### src/rtl/iq_chirp_sequencer.sv
// Burst/gap sequencer that drives a quadratic-phase (linear chirp) word to
// an IQ modulator. All outputs are registered from the next-state values.
module iq_chirp_sequencer #(
    parameter int ADDR_W = 10,
    parameter int CNT_W  = 16,
    parameter int REP_W  = 8
) (
    input  logic              clk_in,
    input  logic              rst_in,
    input  logic              start_in,
    input  logic              abort_in,
    input  logic [CNT_W-1:0]  cfg_len,
    input  logic [CNT_W-1:0]  cfg_gap,
    input  logic [REP_W-1:0]  cfg_rep,
    input  logic [ADDR_W-1:0] cfg_step,
    input  logic [ADDR_W-1:0] cfg_rate,
    output logic              en_out,
    output logic [ADDR_W-1:0] step_out,
    output logic [ADDR_W-1:0] mod_phase_out,
    output logic              busy_out,
    output logic              done_out,
    output logic [2:0]        state_out
);

    // start_in is a one-cycle request taken only in IDLE with abort_in low;
    // abort_in is a level that wins over every other transition.
    typedef enum logic [2:0] {
        S_IDLE  = 3'd0,
        S_LOAD  = 3'd1,
        S_BURST = 3'd2,
        S_GAP   = 3'd3,
        S_DONE  = 3'd4
    } state_t;

    localparam logic [CNT_W-1:0] CNT_ONE = CNT_W'(1);
    localparam logic [REP_W-1:0] REP_ONE = REP_W'(1);

    state_t             state_q, state_d;
    logic [CNT_W-1:0]   len_q, len_d;
    logic [CNT_W-1:0]   gap_q, gap_d;
    logic [REP_W-1:0]   rep_q, rep_d;
    logic [ADDR_W-1:0]  step_q, step_d;
    logic [ADDR_W-1:0]  rate_q, rate_d;
    logic [CNT_W-1:0]   cnt_q, cnt_d;
    logic [CNT_W-1:0]   gcnt_q, gcnt_d;
    logic [REP_W-1:0]   bcnt_q, bcnt_d;
    logic [ADDR_W-1:0]  p_q, p_d;
    logic [ADDR_W-1:0]  f_q, f_d;
    logic               en_q, en_d;
    logic [ADDR_W-1:0]  phase_q, phase_d;
    logic               busy_q, busy_d;
    logic               done_q, done_d;

    always_comb begin
        state_d = state_q;
        len_d   = len_q;
        gap_d   = gap_q;
        rep_d   = rep_q;
        step_d  = step_q;
        rate_d  = rate_q;
        cnt_d   = cnt_q;
        gcnt_d  = gcnt_q;
        bcnt_d  = bcnt_q;
        p_d     = p_q;
        f_d     = f_q;

        case (state_q)
            S_IDLE: begin
                if (start_in && !abort_in && (cfg_len != '0)) begin
                    state_d = S_LOAD;
                end
            end
            S_LOAD: begin
                len_d   = cfg_len;
                gap_d   = cfg_gap;
                rep_d   = cfg_rep;
                step_d  = cfg_step;
                rate_d  = cfg_rate;
                cnt_d   = '0;
                gcnt_d  = '0;
                bcnt_d  = '0;
                p_d     = '0;
                f_d     = '0;
                state_d = S_BURST;
            end
            S_BURST: begin
                if (cnt_q == len_q - CNT_ONE) begin
                    // Phase and frequency restart so every burst is the same chirp.
                    bcnt_d = bcnt_q + REP_ONE;
                    cnt_d  = '0;
                    p_d    = '0;
                    f_d    = '0;
                    if ((rep_q != '0) && (bcnt_d == rep_q)) begin
                        state_d = S_DONE;
                    end else if (gap_q == '0) begin
                        state_d = S_BURST;
                    end else begin
                        gcnt_d  = '0;
                        state_d = S_GAP;
                    end
                end else begin
                    cnt_d = cnt_q + CNT_ONE;
                    p_d   = p_q + f_q;
                    f_d   = f_q + rate_q;
                end
            end
            S_GAP: begin
                if (gcnt_q == gap_q - CNT_ONE) begin
                    gcnt_d  = '0;
                    state_d = S_BURST;
                end else begin
                    gcnt_d = gcnt_q + CNT_ONE;
                end
            end
            S_DONE: begin
                state_d = S_IDLE;
            end
            default: begin
                state_d = S_IDLE;
            end
        endcase

        if (abort_in && (state_q != S_IDLE)) begin
            state_d = S_IDLE;
        end

        en_d    = (state_d == S_BURST);
        phase_d = en_d ? p_d : '0;
        busy_d  = (state_d != S_IDLE);
        done_d  = (state_d == S_DONE);
    end

    always_ff @(posedge clk_in or negedge rst_in) begin
        if (!rst_in) begin
            state_q <= S_IDLE;
            len_q   <= '0;
            gap_q   <= '0;
            rep_q   <= '0;
            step_q  <= '0;
            rate_q  <= '0;
            cnt_q   <= '0;
            gcnt_q  <= '0;
            bcnt_q  <= '0;
            p_q     <= '0;
            f_q     <= '0;
            en_q    <= 1'b0;
            phase_q <= '0;
            busy_q  <= 1'b0;
            done_q  <= 1'b0;
        end else begin
            state_q <= state_d;
            len_q   <= len_d;
            gap_q   <= gap_d;
            rep_q   <= rep_d;
            step_q  <= step_d;
            rate_q  <= rate_d;
            cnt_q   <= cnt_d;
            gcnt_q  <= gcnt_d;
            bcnt_q  <= bcnt_d;
            p_q     <= p_d;
            f_q     <= f_d;
            en_q    <= en_d;
            phase_q <= phase_d;
            busy_q  <= busy_d;
            done_q  <= done_d;
        end
    end

    assign en_out        = en_q;
    assign step_out      = step_q;
    assign mod_phase_out = phase_q;
    assign busy_out      = busy_q;
    assign done_out      = done_q;
    assign state_out     = state_q;

endmodule

### config.mk
export PLATFORM = ihp-sg13g2
export DESIGN_NAME = iq_chirp_sequencer
export DESIGN_NICKNAME = d
export VERILOG_FILES = /design/src/rtl/iq_chirp_sequencer.sv
export SDC_FILE = /design/constraint.sdc
export NUM_CORES = 1
export LEC_CHECK = 0
export BUFFER_PORTS_ARGS = -buffer_cell sg13g2_buf_2
export CORE_UTILIZATION = 40
export DETAILED_ROUTE_END_ITERATION = 6
export PLACE_DENSITY = 0.57
export REMOVE_ABC_BUFFERS = 1
export SETUP_SLACK_MARGIN = 0.1
export SLEW_MARGIN = 20
export SYNTH_ARGS = -nofsm -noshare
export SYNTH_HDL_FRONTEND = slang
export SYNTH_SLANG_ARGS = --single-unit
### constraint.sdc
create_clock -name clk_in -period 2.6 [get_ports clk_in]
set_input_delay 0.39 -clock clk_in [delete_from_list [all_inputs] [get_ports clk_in]]
set_output_delay 0.39 -clock clk_in [all_outputs]
set_load 0.1 [all_outputs]
==> qor.csv, run 1 <==
stage,metric,value,unit
status,status,"complete, but fails checks",
status,failing checks,max-fanout violations,
final_layout,Multi-input gate area,6530,um^2
place,Placer Congestion,0.488,
drt,Routed Metal3 length,11400,um
clock_network,CTS root buf,buf_8,
final_layout,storage element area,6610,um^2
final_layout,area grow syn2layout,14.9,%
final_layout,ANT cells,0,
worst_setup_path,R2R Setup Slk,300,ps
clock_network,worst skew pair latency,370,ps
timing,Clock Skews,6.00,ps
global_routing,pin count of the biggest net entering global routing,17,
worst_setup_path,crit path buf inv count,2,
yosys,register area share after synthesis,0.469,
global_routing,wire length of the first global-routing pass,40100,um
timing,period utilization,0.886,
yosys,Synth Instances,821,
worst_setup_path,"Arr. time, crit path",2550,ps
yosys,"area leader, netlist",dfrbpq_1,
drt,drc violations,0,
place,Detailed Place HPWL,18600,um
power,Pwr Density,505,nW/um^2
timing,RSZ-0062 raised after global routing,no,
yosys,Avg Inst Size Synth,17.2,um^2
floorplan,Site Rows,49,
drt,post-DR wirelength/cell,25.3,um
worst_setup_path,Setup CP Type,reg -> reg,
run,max-cap violations,0,
yosys,post-synth top area share,0.469,
floorplan,initial core utilization,0.406,
floorplan,DIE HEIGHT,223,um
drt,DR vias,5934,
worst_setup_path,"Max FO, Critical Path",6,
worst_setup_path,"most used cell, CP",o21ai_1,
clock_network,clock buffer depth,3,
drt,Via-to-Cell Ratio,6.12,
drt,drt pass-1 iters,4,
power,VDD IR max,0.00723,V
worst_setup_path,Worst Setup End Kind,flop,
timing,count of final setup violators,0,
timing,Max-slew headroom,0.857,
yosys,Yosys Warn Count,1,
power,Static Leak,1250,nW
final_layout,share of cells above drive strength 1,0.173,
drt,Metal4 Routed Length,271,um
worst_hold_path,Hold Crit Start,cfg_rate[9],
clock_network,Post-CTS Resized,0,
worst_setup_path,worst-path cell chain,nor4_2 -> nand3_1 -> or3_2 -> xnor2_1 -> or4_2 -> nor4_2 -> buf_8 -> and3_1 -> o21ai_1 -> buf_1 -> o21ai_1 -> o21ai_1,
final_layout,fillers,2064,
yosys,Seq cells post-synth,135,
floorplan,# IOs,90,
worst_setup_path,Reg2Reg Depth,12,
clock_network,CTS clock-pin slew for the worst setup and hold paths,20,ps
worst_hold_path,worst hold path class,in -> reg,
global_routing,initial antenna violation count,0,
floorplan,die area,49600,um^2
timing,Worst Slack Setup Final,297,ps
yosys,Synth area leaders,"dfrbpq_1 47%, mux2_1 9.3%, o21ai_1 4.8%",
global_routing,Overflow after GRT,0,
yosys,synthesized area,14100,um^2
place,DP Worst Slack,160,ps
final_layout,most frequent cells in the layout,"135 x dfrbpq_1, 92 x buf_2, 74 x o21ai_1, 72 x mux2_1, 67 x nand2_1",
yosys,Yosys cell types,42,
timing,Slew @ Worst Pin,358,ps
worst_setup_path,critical path's slowest cell,or4_2,
worst_setup_path,Worst EP required,2840,ps
clock_network,Num CTS Buffers,49,
worst_setup_path,Crit path largest cell delay,250,ps
drt,final WL,24600,um
timing,final hold violation count,0,
worst_hold_path,Worst Hold Path EP,rate_q[9],
final_layout,"most common cell after layout, fill and taps aside",dfrbpq_1,
worst_hold_path,hold depth,3,
floorplan,core footprint,34700,um^2
drt,Final ANT Viol Nets,0,
worst_setup_path,Worst path top cell family by delay,simple AND/OR/NAND/NOR gates,
floorplan,Tapcell Cnt,0,
timing,max frequency,0.434,GHz
clock_network,htree depth,5,
clock_network,CTS tree,built,
place,Port Buffers,89,
final_layout,final core occ,0.467,
worst_setup_path,reg2reg end,gcnt_q[11],
floorplan,die width,223,um
clock_network,CTS Sinks,135,
timing,post-route minimum period,2300,ps
worst_setup_path,r2r startpoint,len_q[0],
final_layout,nets,1028,
global_routing,Total Routing Usage GR,0.0685,
worst_setup_path,crit path launch type,flop,
drt,Metal2 Wirelength,12800,um
timing,max-fanout violation count,1,
timing,final number of max-transition violations,0,
global_routing,vias in the first global route,6379,
drt,starting DRC count in detailed routing,217,
layout make-up:
cell class / instances / area share
repair buffers: 157 / 0.0821
flip-flops and latches: 135 / 0.408
inverters: 31 / 0.0105
clock inverters: 7 / 0.00235
multi-input cells: 590 / 0.404
clock buffers: 49 / 0.0929
worst max-delay path by stage:
stage             start          endpoint  slack (ps)  depth (start not counted)
5_1_grt        len_q[0]        gcnt_q[11]         130                         12
4_1_cts        len_q[0]        gcnt_q[11]         150                         11
2_1_floorplan  done_out  mod_phase_out[4]        -290                          6
3_5_place_dp   len_q[1]        gcnt_q[15]         160                         11
6_report       len_q[0]        gcnt_q[11]         300                         12
3_3_place_gp   len_q[1]        gcnt_q[10]         230                         11
cell usage after synthesis:
master / n
a21o_1: 16
and4_1: 4
a21oi_1: 39
xor2_1: 23
buf_1: 38
dfrbpq_1: 135
nor4_1: 13
or3_1: 5
nor4_2: 3
or4_1: 2
buf_16: 1
mux2_1: 72
nor3_1: 19
a22oi_1: 8
nand3b_1: 10
a21oi_2: 8
nor3_2: 1
or4_2: 2
nand2b_2: 1
nand2b_1: 21
or3_2: 1
and3_1: 8
nor2_2: 2
o21ai_1: 74
inv_2: 1
or2_1: 11
buf_8: 12
a221oi_1: 5
nand2_2: 1
nand4_1: 16
buf_2: 7
inv_1: 30
and2_1: 17
nor2_1: 54
buf_4: 7
nand2_1: 67
nor2b_1: 19
nand3_1: 27
or2_2: 1
xnor2_1: 36
mux2_2: 3
nor2b_2: 1
per-stage QoR:
step | setup TNS [ps] | hold slack (ps) | cell area [um^2] | power (mW) | std cells
2_1_floorplan | -4100 | 285 | 13300 | 5.19 | 756
3_3_place_gp | 0 | 307 | 14600 | 5.59 | 910
3_5_place_dp | 0 | 310 | 14600 | 5.61 | 910
4_1_cts | 0 | 167 | 16200 | 8.24 | 966
5_1_grt | 0 | 171 | 16200 | 8.57 | 969
6_report | 0 | 186 | 16200 | 8.18 | 969
sequential cells by signal, indices dropped and copies added, names as in the netlist:
signal         count
gap_q             16
rep_q              8
mod_phase_out     10
cnt_q             16
bcnt_q             8
done_out           1
len_q             16
rate_q            10
step_out          10
p_q               10
state_out          2
busy_out           1
en_out             1
gcnt_q            16
f_q               10
layer usage:
metal / vias up / part of all wire / track usage
Metal1: 3225 / - / -
Metal2: 2660 / 0.52 / 0.162
Metal3: 49 / 0.47 / 0.116
Metal4: 0 / 0.011 / 0
Metal5: - / 0 / 0
repair_timing:
action | in CTS | in global routing
endpoints found under the setup margin | 0 | 47
setup buffers | 0 | 3
endpoints found under the hold margin | 0 | 0
hold buffers | 0 | 0
worst register-to-register path: cells and delay by family, from the launching register on:
family                 cells  stage delay, ps
AO/OA/AOI/OAI              3             370
XOR/XNOR                   1             100
buffers and inverters      2             310
flip-flops                 1             220
AND/OR/NAND/NOR            6            1180
logic make-up (layout without fill, tap and decap cells):
kind of cell,after synthesis,after routing,share of synthesized area
flops,135,135,0.469
buf+inv,96,244,0.0667
simple gates,306,306,0.199
compound gates,150,150,0.107
xor+xnor,59,59,0.0608
mux,75,75,0.0970
report_power, final:
| group | total [mW] | internal [mW] | switching, mW |
|---|---|---|---|
| logic | 1.68 | 0.771 | 0.907 |
| registers | 3.91 | 3.55 | 0.358 |
| clock network | 2.60 | 1.83 | 0.766 |
| total | 8.18 | 6.15 | 2.03 |
Note: power is estimated with default switching activity, not from simulation.
==> inputs of run 2 (changes only) <==
Settings changed: CORE_MARGIN set to 22.
Clock period 2.6 ns to 2.5 ns, I/O delays scaled along.
==> qor.csv, run 2 (synthesis results as in run 1) <==
stage,metric,value,unit,change
floorplan,Tapcell Cnt,0,,unchanged
final_layout,nets,1035,,+0.68%
power,VDD IR max,0.00920,V,+27%
place,Placed Area,14700,um^2,+0.44%
clock_network,worst skew pair latency,370,ps,about the same
timing,period utilization,0.860,,-0.0253
run,max-cap violations,0,,unchanged
worst_setup_path,crit path launch type,flop,,
drt,Final ANT Viol Nets,0,,unchanged
floorplan,initial core utilization,0.406,,unchanged
place,placed insts,916,,+0.66%
global_routing,Total Routing Usage GR,0.0632,,-0.00531
timing,Worst Slack Setup Final,349,ps,+51.9 ps
timing,final hold violation count,0,,unchanged
worst_setup_path,Worst EP required,2730,ps,-110 ps
final_layout,final core occ,0.469,,+0.00178
worst_setup_path,critical path's slowest cell,or4_1,,
power,Static Leak,1250,nW,-0.45%
worst_setup_path,Setup CP Type,reg -> reg,,
timing,final setup TNS,0,ps,unchanged
floorplan,Site Rows,49,,unchanged
floorplan,die width,232,um,+4.0%
clock_network,CTS root buf,buf_8,,
drt,starting DRC count in detailed routing,209,,-3.7%
place,Detailed Place HPWL,19200,um,+3.2%
worst_setup_path,crit path buf inv count,1,,-1
final_layout,final non-filler cell area,16300,um^2,+0.38%
timing,RSZ-0062 raised after global routing,no,,
drt,post-DR wirelength/cell,25.8,um,+1.7%
drt,drt pass-1 iters,4,,unchanged
final_layout,Post-Layout Cell Count,976,,+0.72%
global_routing,Overflow after GRT,0,,unchanged
floorplan,DIE HEIGHT,232,um,+4.0%
final_layout,Multi-input gate area,6540,um^2,about the same
timing,max-fanout violation count,1,,unchanged
worst_hold_path,worst hold path class,in -> reg,,
final_layout,most frequent cells in the layout,"135 x dfrbpq_1, 96 x buf_2, 74 x o21ai_1, 72 x mux2_1",,
global_routing,Metal3 usage,0.109,,-0.00772
clock_network,CTS tree,built,,
worst_setup_path,Worst path top cell family by delay,simple AND/OR/NAND/NOR gates,,
floorplan,core footprint,34700,um^2,unchanged
drt,drc violations,0,,unchanged
floorplan,# IOs,90,,unchanged
place,Port Buffers,89,,unchanged
final_layout,storage element area,6610,um^2,unchanged
worst_setup_path,"Arr. time, crit path",2390,ps,-160 ps
global_routing,pin count of the biggest net entering global routing,17,,unchanged
final_layout,fillers,2055,,-0.44%
worst_setup_path,Worst Setup End Kind,flop,,
status,status,"complete, but fails checks",,
worst_setup_path,"Max FO, Critical Path",8,,+2
timing,count of final setup violators,0,,unchanged
timing,final number of max-transition violations,0,,unchanged
clock_network,clock buffer depth,3,,unchanged
drt,final WL,25200,um,+2.5%
clock_network,htree depth,5,,unchanged
timing,WHS,173,ps,-13.2 ps
clock_network,CTS Sinks,135,,unchanged
timing,max frequency,0.465,GHz,+7.1%
place,Placer Congestion,0.527,,+8.1%
timing,Clock Skews,11.3,ps,+5.29 ps
timing,Max-slew headroom,0.868,,+0.0106
global_routing,Metal2 Use GR,0.148,,-0.0136
place,DP Worst Slack,176,ps,+15.7 ps
drt,Via-to-Cell Ratio,6.12,,-0.11%
global_routing,wire length of the first global-routing pass,40200,um,+0.25%
timing,post-route minimum period,2150,ps,-152 ps
status,failing checks,max-fanout violations,,
floorplan,die area,53700,um^2,+8.2%
global_routing,GRT Metal4 Usage,0,,unchanged
global_routing,GRT busiest layer,Metal2,,
worst_setup_path,worst-path cell chain,or4_1 -> nor3_1 -> mux2_1 -> nand4_1 -> nor4_1 -> nand4_1 -> nand3_1 -> nand3_1 -> or2_2 -> buf_2 -> a21oi_1,,
global_routing,initial antenna violation count,0,,unchanged
final_layout,share of cells above drive strength 1,0.177,,+0.00388
final_layout,area grow syn2layout,15.4,%,
clock_network,Num CTS Buffers,49,,unchanged
worst_setup_path,Crit path largest cell delay,280,ps,+30 ps
final_layout,"most common cell after layout, fill and taps aside",dfrbpq_1,,
clock_network,CTS clock-pin slew for the worst setup and hold paths,30,ps,about the same
power,total power,8.52,mW,+4.2%
timing,Slew @ Worst Pin,331,ps,-26.5 ps
final_layout,ANT cells,0,,unchanged
global_routing,vias in the first global route,6331,,-0.75%
power,Pwr Density,524,nW/um^2,+3.8%
drt,DR vias,5970,,+0.61%
clock_network,Hold Buf Count CTS,0,,unchanged
run 2: cell count changes in the layout (fill, tap and decap cells not counted):
| cell | before | now |
|---|---|---|
| buf_2 | 92 | 96 |
| buf_1 | 63 | 66 |
| nand2_1 | 67 | 66 |
| nand2_2 | 1 | 2 |
run 2: what timing repair did:
item                                    in CTS  in global routing
setup buffers                                0                  4
resized for setup                            0                  3
endpoints found under the hold margin        0                  0
endpoints found under the setup margin       0                 15
run 2: layout make-up:
class / count / share of cell area
Sequential cell: 135 / 0.407
Multi-Input combinational cell: 590 / 0.402
Clock buffer: 49 / 0.0926
Timing Repair Buffer: 164 / 0.0854
Inverter: 31 / 0.0105
Clock inverter: 7 / 0.00234
run 2: worst paths after layout:
path / from / to / slack, ps / cells past startpoint
max: gap_q[0] / mod_phase_out[9] / 350 / 11
min: abort_in / done_out / 170 / 2
max reg2reg: gap_q[0] / mod_phase_out[9] / 350 / 11
min reg2reg: gcnt_q[0] / gcnt_q[1] / 300 / 2
max in group asynchronous: rst_in / len_q[2] / 1520 / 4
min in group asynchronous: rst_in / bcnt_q[7] / 280 / 1
run 2: where the power goes:
group,internal [mW],switching (mW)
registers,3.69,0.377
clock network,1.90,0.784
logic,0.809,0.958
total,6.40,2.12
run 2: per-layer routing:
metal	share of wire	wire [um]
Metal2	0.52	13000
Metal3	0.47	11900
Metal4	0.0080	202
Metal5	0	0
==> inputs of run 3 (changes only) <==
Settings changed: CORE_ASPECT_RATIO set to 0.5.
==> qor.csv, run 3 (synthesis results as in run 1) <==
stage,metric,value,unit,change
status,status,"complete, but fails checks",,
status,failing checks,max-fanout violations,,
clock_network,Num CTS Buffers,49,,unchanged
final_layout,share of cells above drive strength 1,0.180,,+0.00317
final_layout,most frequent cells in the layout,"135 x dfrbpq_1, 99 x buf_2, 74 x o21ai_1, 72 x mux2_1",,
clock_network,CTS Sinks,135,,unchanged
power,VDD IR max,0.00630,V,-32%
floorplan,DIE HEIGHT,177,um,-24%
timing,Max-slew headroom,0.856,,-0.0123
floorplan,die width,309,um,+34%
timing,period utilization,0.873,,+0.0123
timing,Slew @ Worst Pin,362,ps,+30.8 ps
worst_setup_path,Setup CP Type,reg -> reg,,
run,max-cap violations,0,,unchanged
worst_setup_path,Worst Setup End Kind,flop,,
global_routing,vias in the first global route,6325,,-0.095%
worst_hold_path,Hold Crit Start,cfg_rate[9],,
drt,post-DR wirelength/cell,26.2,um,+1.7%
final_layout,Post-Layout Cell Count,981,,+0.51%
worst_setup_path,"Arr. time, crit path",2420,ps,+30 ps
clock_network,clock buffer depth,3,,unchanged
clock_network,worst skew pair latency,360,ps,about the same
worst_setup_path,worst-path cell chain,nor4_2 -> nand3_1 -> buf_2 -> nor4_2 -> a221oi_1 -> or4_2 -> nor4_2 -> buf_2 -> buf_1 -> nand2_1 -> nand2_2 -> buf_2 -> nor2_1,,
worst_hold_path,hold depth,3,,+1
timing,post-route minimum period,2180,ps,+30.7 ps
floorplan,Site Rows,34,,-31%
worst_setup_path,crit path launch type,flop,,
worst_hold_path,Worst Hold Path EP,rate_q[9],,
worst_setup_path,R2R Setup Slk,320,ps,-30 ps
timing,final hold violation count,0,,unchanged
global_routing,wire length of the first global-routing pass,41200,um,+2.5%
timing,max-fanout violation count,1,,unchanged
clock_network,htree depth,5,,unchanged
worst_hold_path,worst hold path class,in -> reg,,
final_layout,area grow syn2layout,15.8,%,
drt,starting DRC count in detailed routing,219,,+4.8%
drt,final WL,25700,um,+2.3%
floorplan,die area,54700,um^2,+1.9%
place,DP Worst Slack,181,ps,+5.14 ps
timing,max frequency,0.458,GHz,-1.4%
worst_setup_path,r2r startpoint,len_q[1],,
worst_setup_path,critical path's slowest cell,or4_2,,
floorplan,core footprint,34100,um^2,-1.8%
final_layout,ANT cells,0,,unchanged
place,Placer Congestion,0.458,,-13%
drt,Metal4 Routed Length,222,um,+9.9%
global_routing,Overflow after GRT,0,,unchanged
floorplan,Tapcell Cnt,0,,unchanged
drt,Via-to-Cell Ratio,6.16,,+0.67%
worst_setup_path,Worst EP required,2740,ps,about the same
worst_setup_path,Reg2Reg Depth,13,,+2
worst_setup_path,"Max FO, Critical Path",8,,unchanged
global_routing,initial antenna violation count,0,,unchanged
worst_setup_path,Worst path top cell family by delay,simple AND/OR/NAND/NOR gates,,
drt,drc violations,0,,unchanged
drt,Metal2 Wirelength,14800,um,+14%
global_routing,Total Routing Usage GR,0.0626,,-0.000572
global_routing,pin count of the biggest net entering global routing,17,,unchanged
final_layout,nets,1040,,+0.48%
drt,Final ANT Viol Nets,0,,unchanged
floorplan,initial core utilization,0.414,,+0.00740
worst_setup_path,crit path buf inv count,4,,+3
place,Port Buffers,89,,unchanged
timing,final number of max-transition violations,0,,unchanged
worst_setup_path,Crit path largest cell delay,270,ps,about the same
final_layout,"most common cell after layout, fill and taps aside",dfrbpq_1,,
power,Pwr Density,525,nW/um^2,+0.13%
floorplan,# IOs,90,,unchanged
timing,count of final setup violators,0,,unchanged
worst_setup_path,reg2reg end,cnt_q[11],,
final_layout,final core occ,0.479,,+0.0102
clock_network,CTS root buf,buf_8,,
power,Static Leak,1220,nW,-2.4%
timing,RSZ-0062 raised after global routing,no,,
drt,drt pass-1 iters,4,,unchanged
clock_network,Hold Buf Count CTS,0,,unchanged
drt,Routed Metal3 length,10700,um,-10%
timing,Worst Slack Setup Final,318,ps,-30.7 ps
place,Detailed Place HPWL,19500,um,+1.6%
clock_network,CTS tree,built,,
clock_network,CTS clock-pin slew for the worst setup and hold paths,20,ps,about the same
place,placed insts,915,,-0.11%
drt,DR vias,6041,,+1.2%
timing,Clock Skews,6.08,ps,-5.21 ps
==> run 3: cell types whose count changed in the layout (fill, tap and decap cells not counted) <==
cell     delta
buf_2       +3
buf_1       +1
buf_4       +1
nand2_1     +1
nand2_2     -1
nor4_1      -1
nor4_2      +1
==> run 3: worst max-delay path by stage <==
stage	from	cells past startpoint	slack, ps	endpoint
CTS	len_q[1]	14	180	mod_phase_out[0]
finish	len_q[1]	13	320	cnt_q[11]
global route	gap_q[0]	12	140	gcnt_q[15]
global placement	len_q[1]	14	240	mod_phase_out[1]
floorplan	done_out	6	-390	mod_phase_out[4]
detailed placement	len_q[1]	14	180	mod_phase_out[1]
==> run 3: per-layer routing <==
| metal | track usage | vias to the layer above | part of all wire |
|---|---|---|---|
| Metal2 | 0.159 | 2739 | 0.58 |
| Metal3 | 0.0980 | 62 | 0.42 |
| Metal5 | 0 | - | 0 |
| Metal4 | 0 | 0 | 0.0086 |
| Metal1 | - | 3240 | - |
==> run 3: repair_timing <==
| item | CTS | global route |
|---|---|---|
| gates resized for setup | 0 | 9 |
| setup buffers | 0 | 10 |
| setup endpoints to repair | 0 | 34 |
==> run 3: worst reg2reg max path: cells and delay by family, from the launching register on <==
family / cells / stage delay [ps]
AND/OR/NAND/NOR: 8 / 1220
flip-flops: 1 / 220
buffers and inverters: 4 / 560
AO/OA/AOI/OAI: 1 / 60
==> run 3: stage by stage <==
stage                     setup TNS, ps  hold slack, ps  instance area, um^2  total power [mW]
after global routing                  0             147                16300              8.94
after detailed placement              0             309                14700              5.87
after floorplan                   -6200             285                13300              5.39
after global placement                0             298                14700              5.82
final                                 0             175                16300              8.56
after CTS                             0             146                16200              8.59
==> run 3: cell type report <==
| type | count | area (um^2) |
|---|---|---|
| fill | 1973 | 17700 |
| sequential | 135 | 6610 |
| multi-input combinational | 590 | 6540 |
| clock buffer | 49 | 1500 |
| timing repair buffer | 169 | 1440 |
| inverter | 31 | 171 |
| clock inverter | 7 | 38.1 |
==> run 3: power by group <==
group,switching (mW),internal [mW]
sequential,0.385,3.69
combinational,0.968,0.814
clock,0.802,1.90
total,2.15,6.41
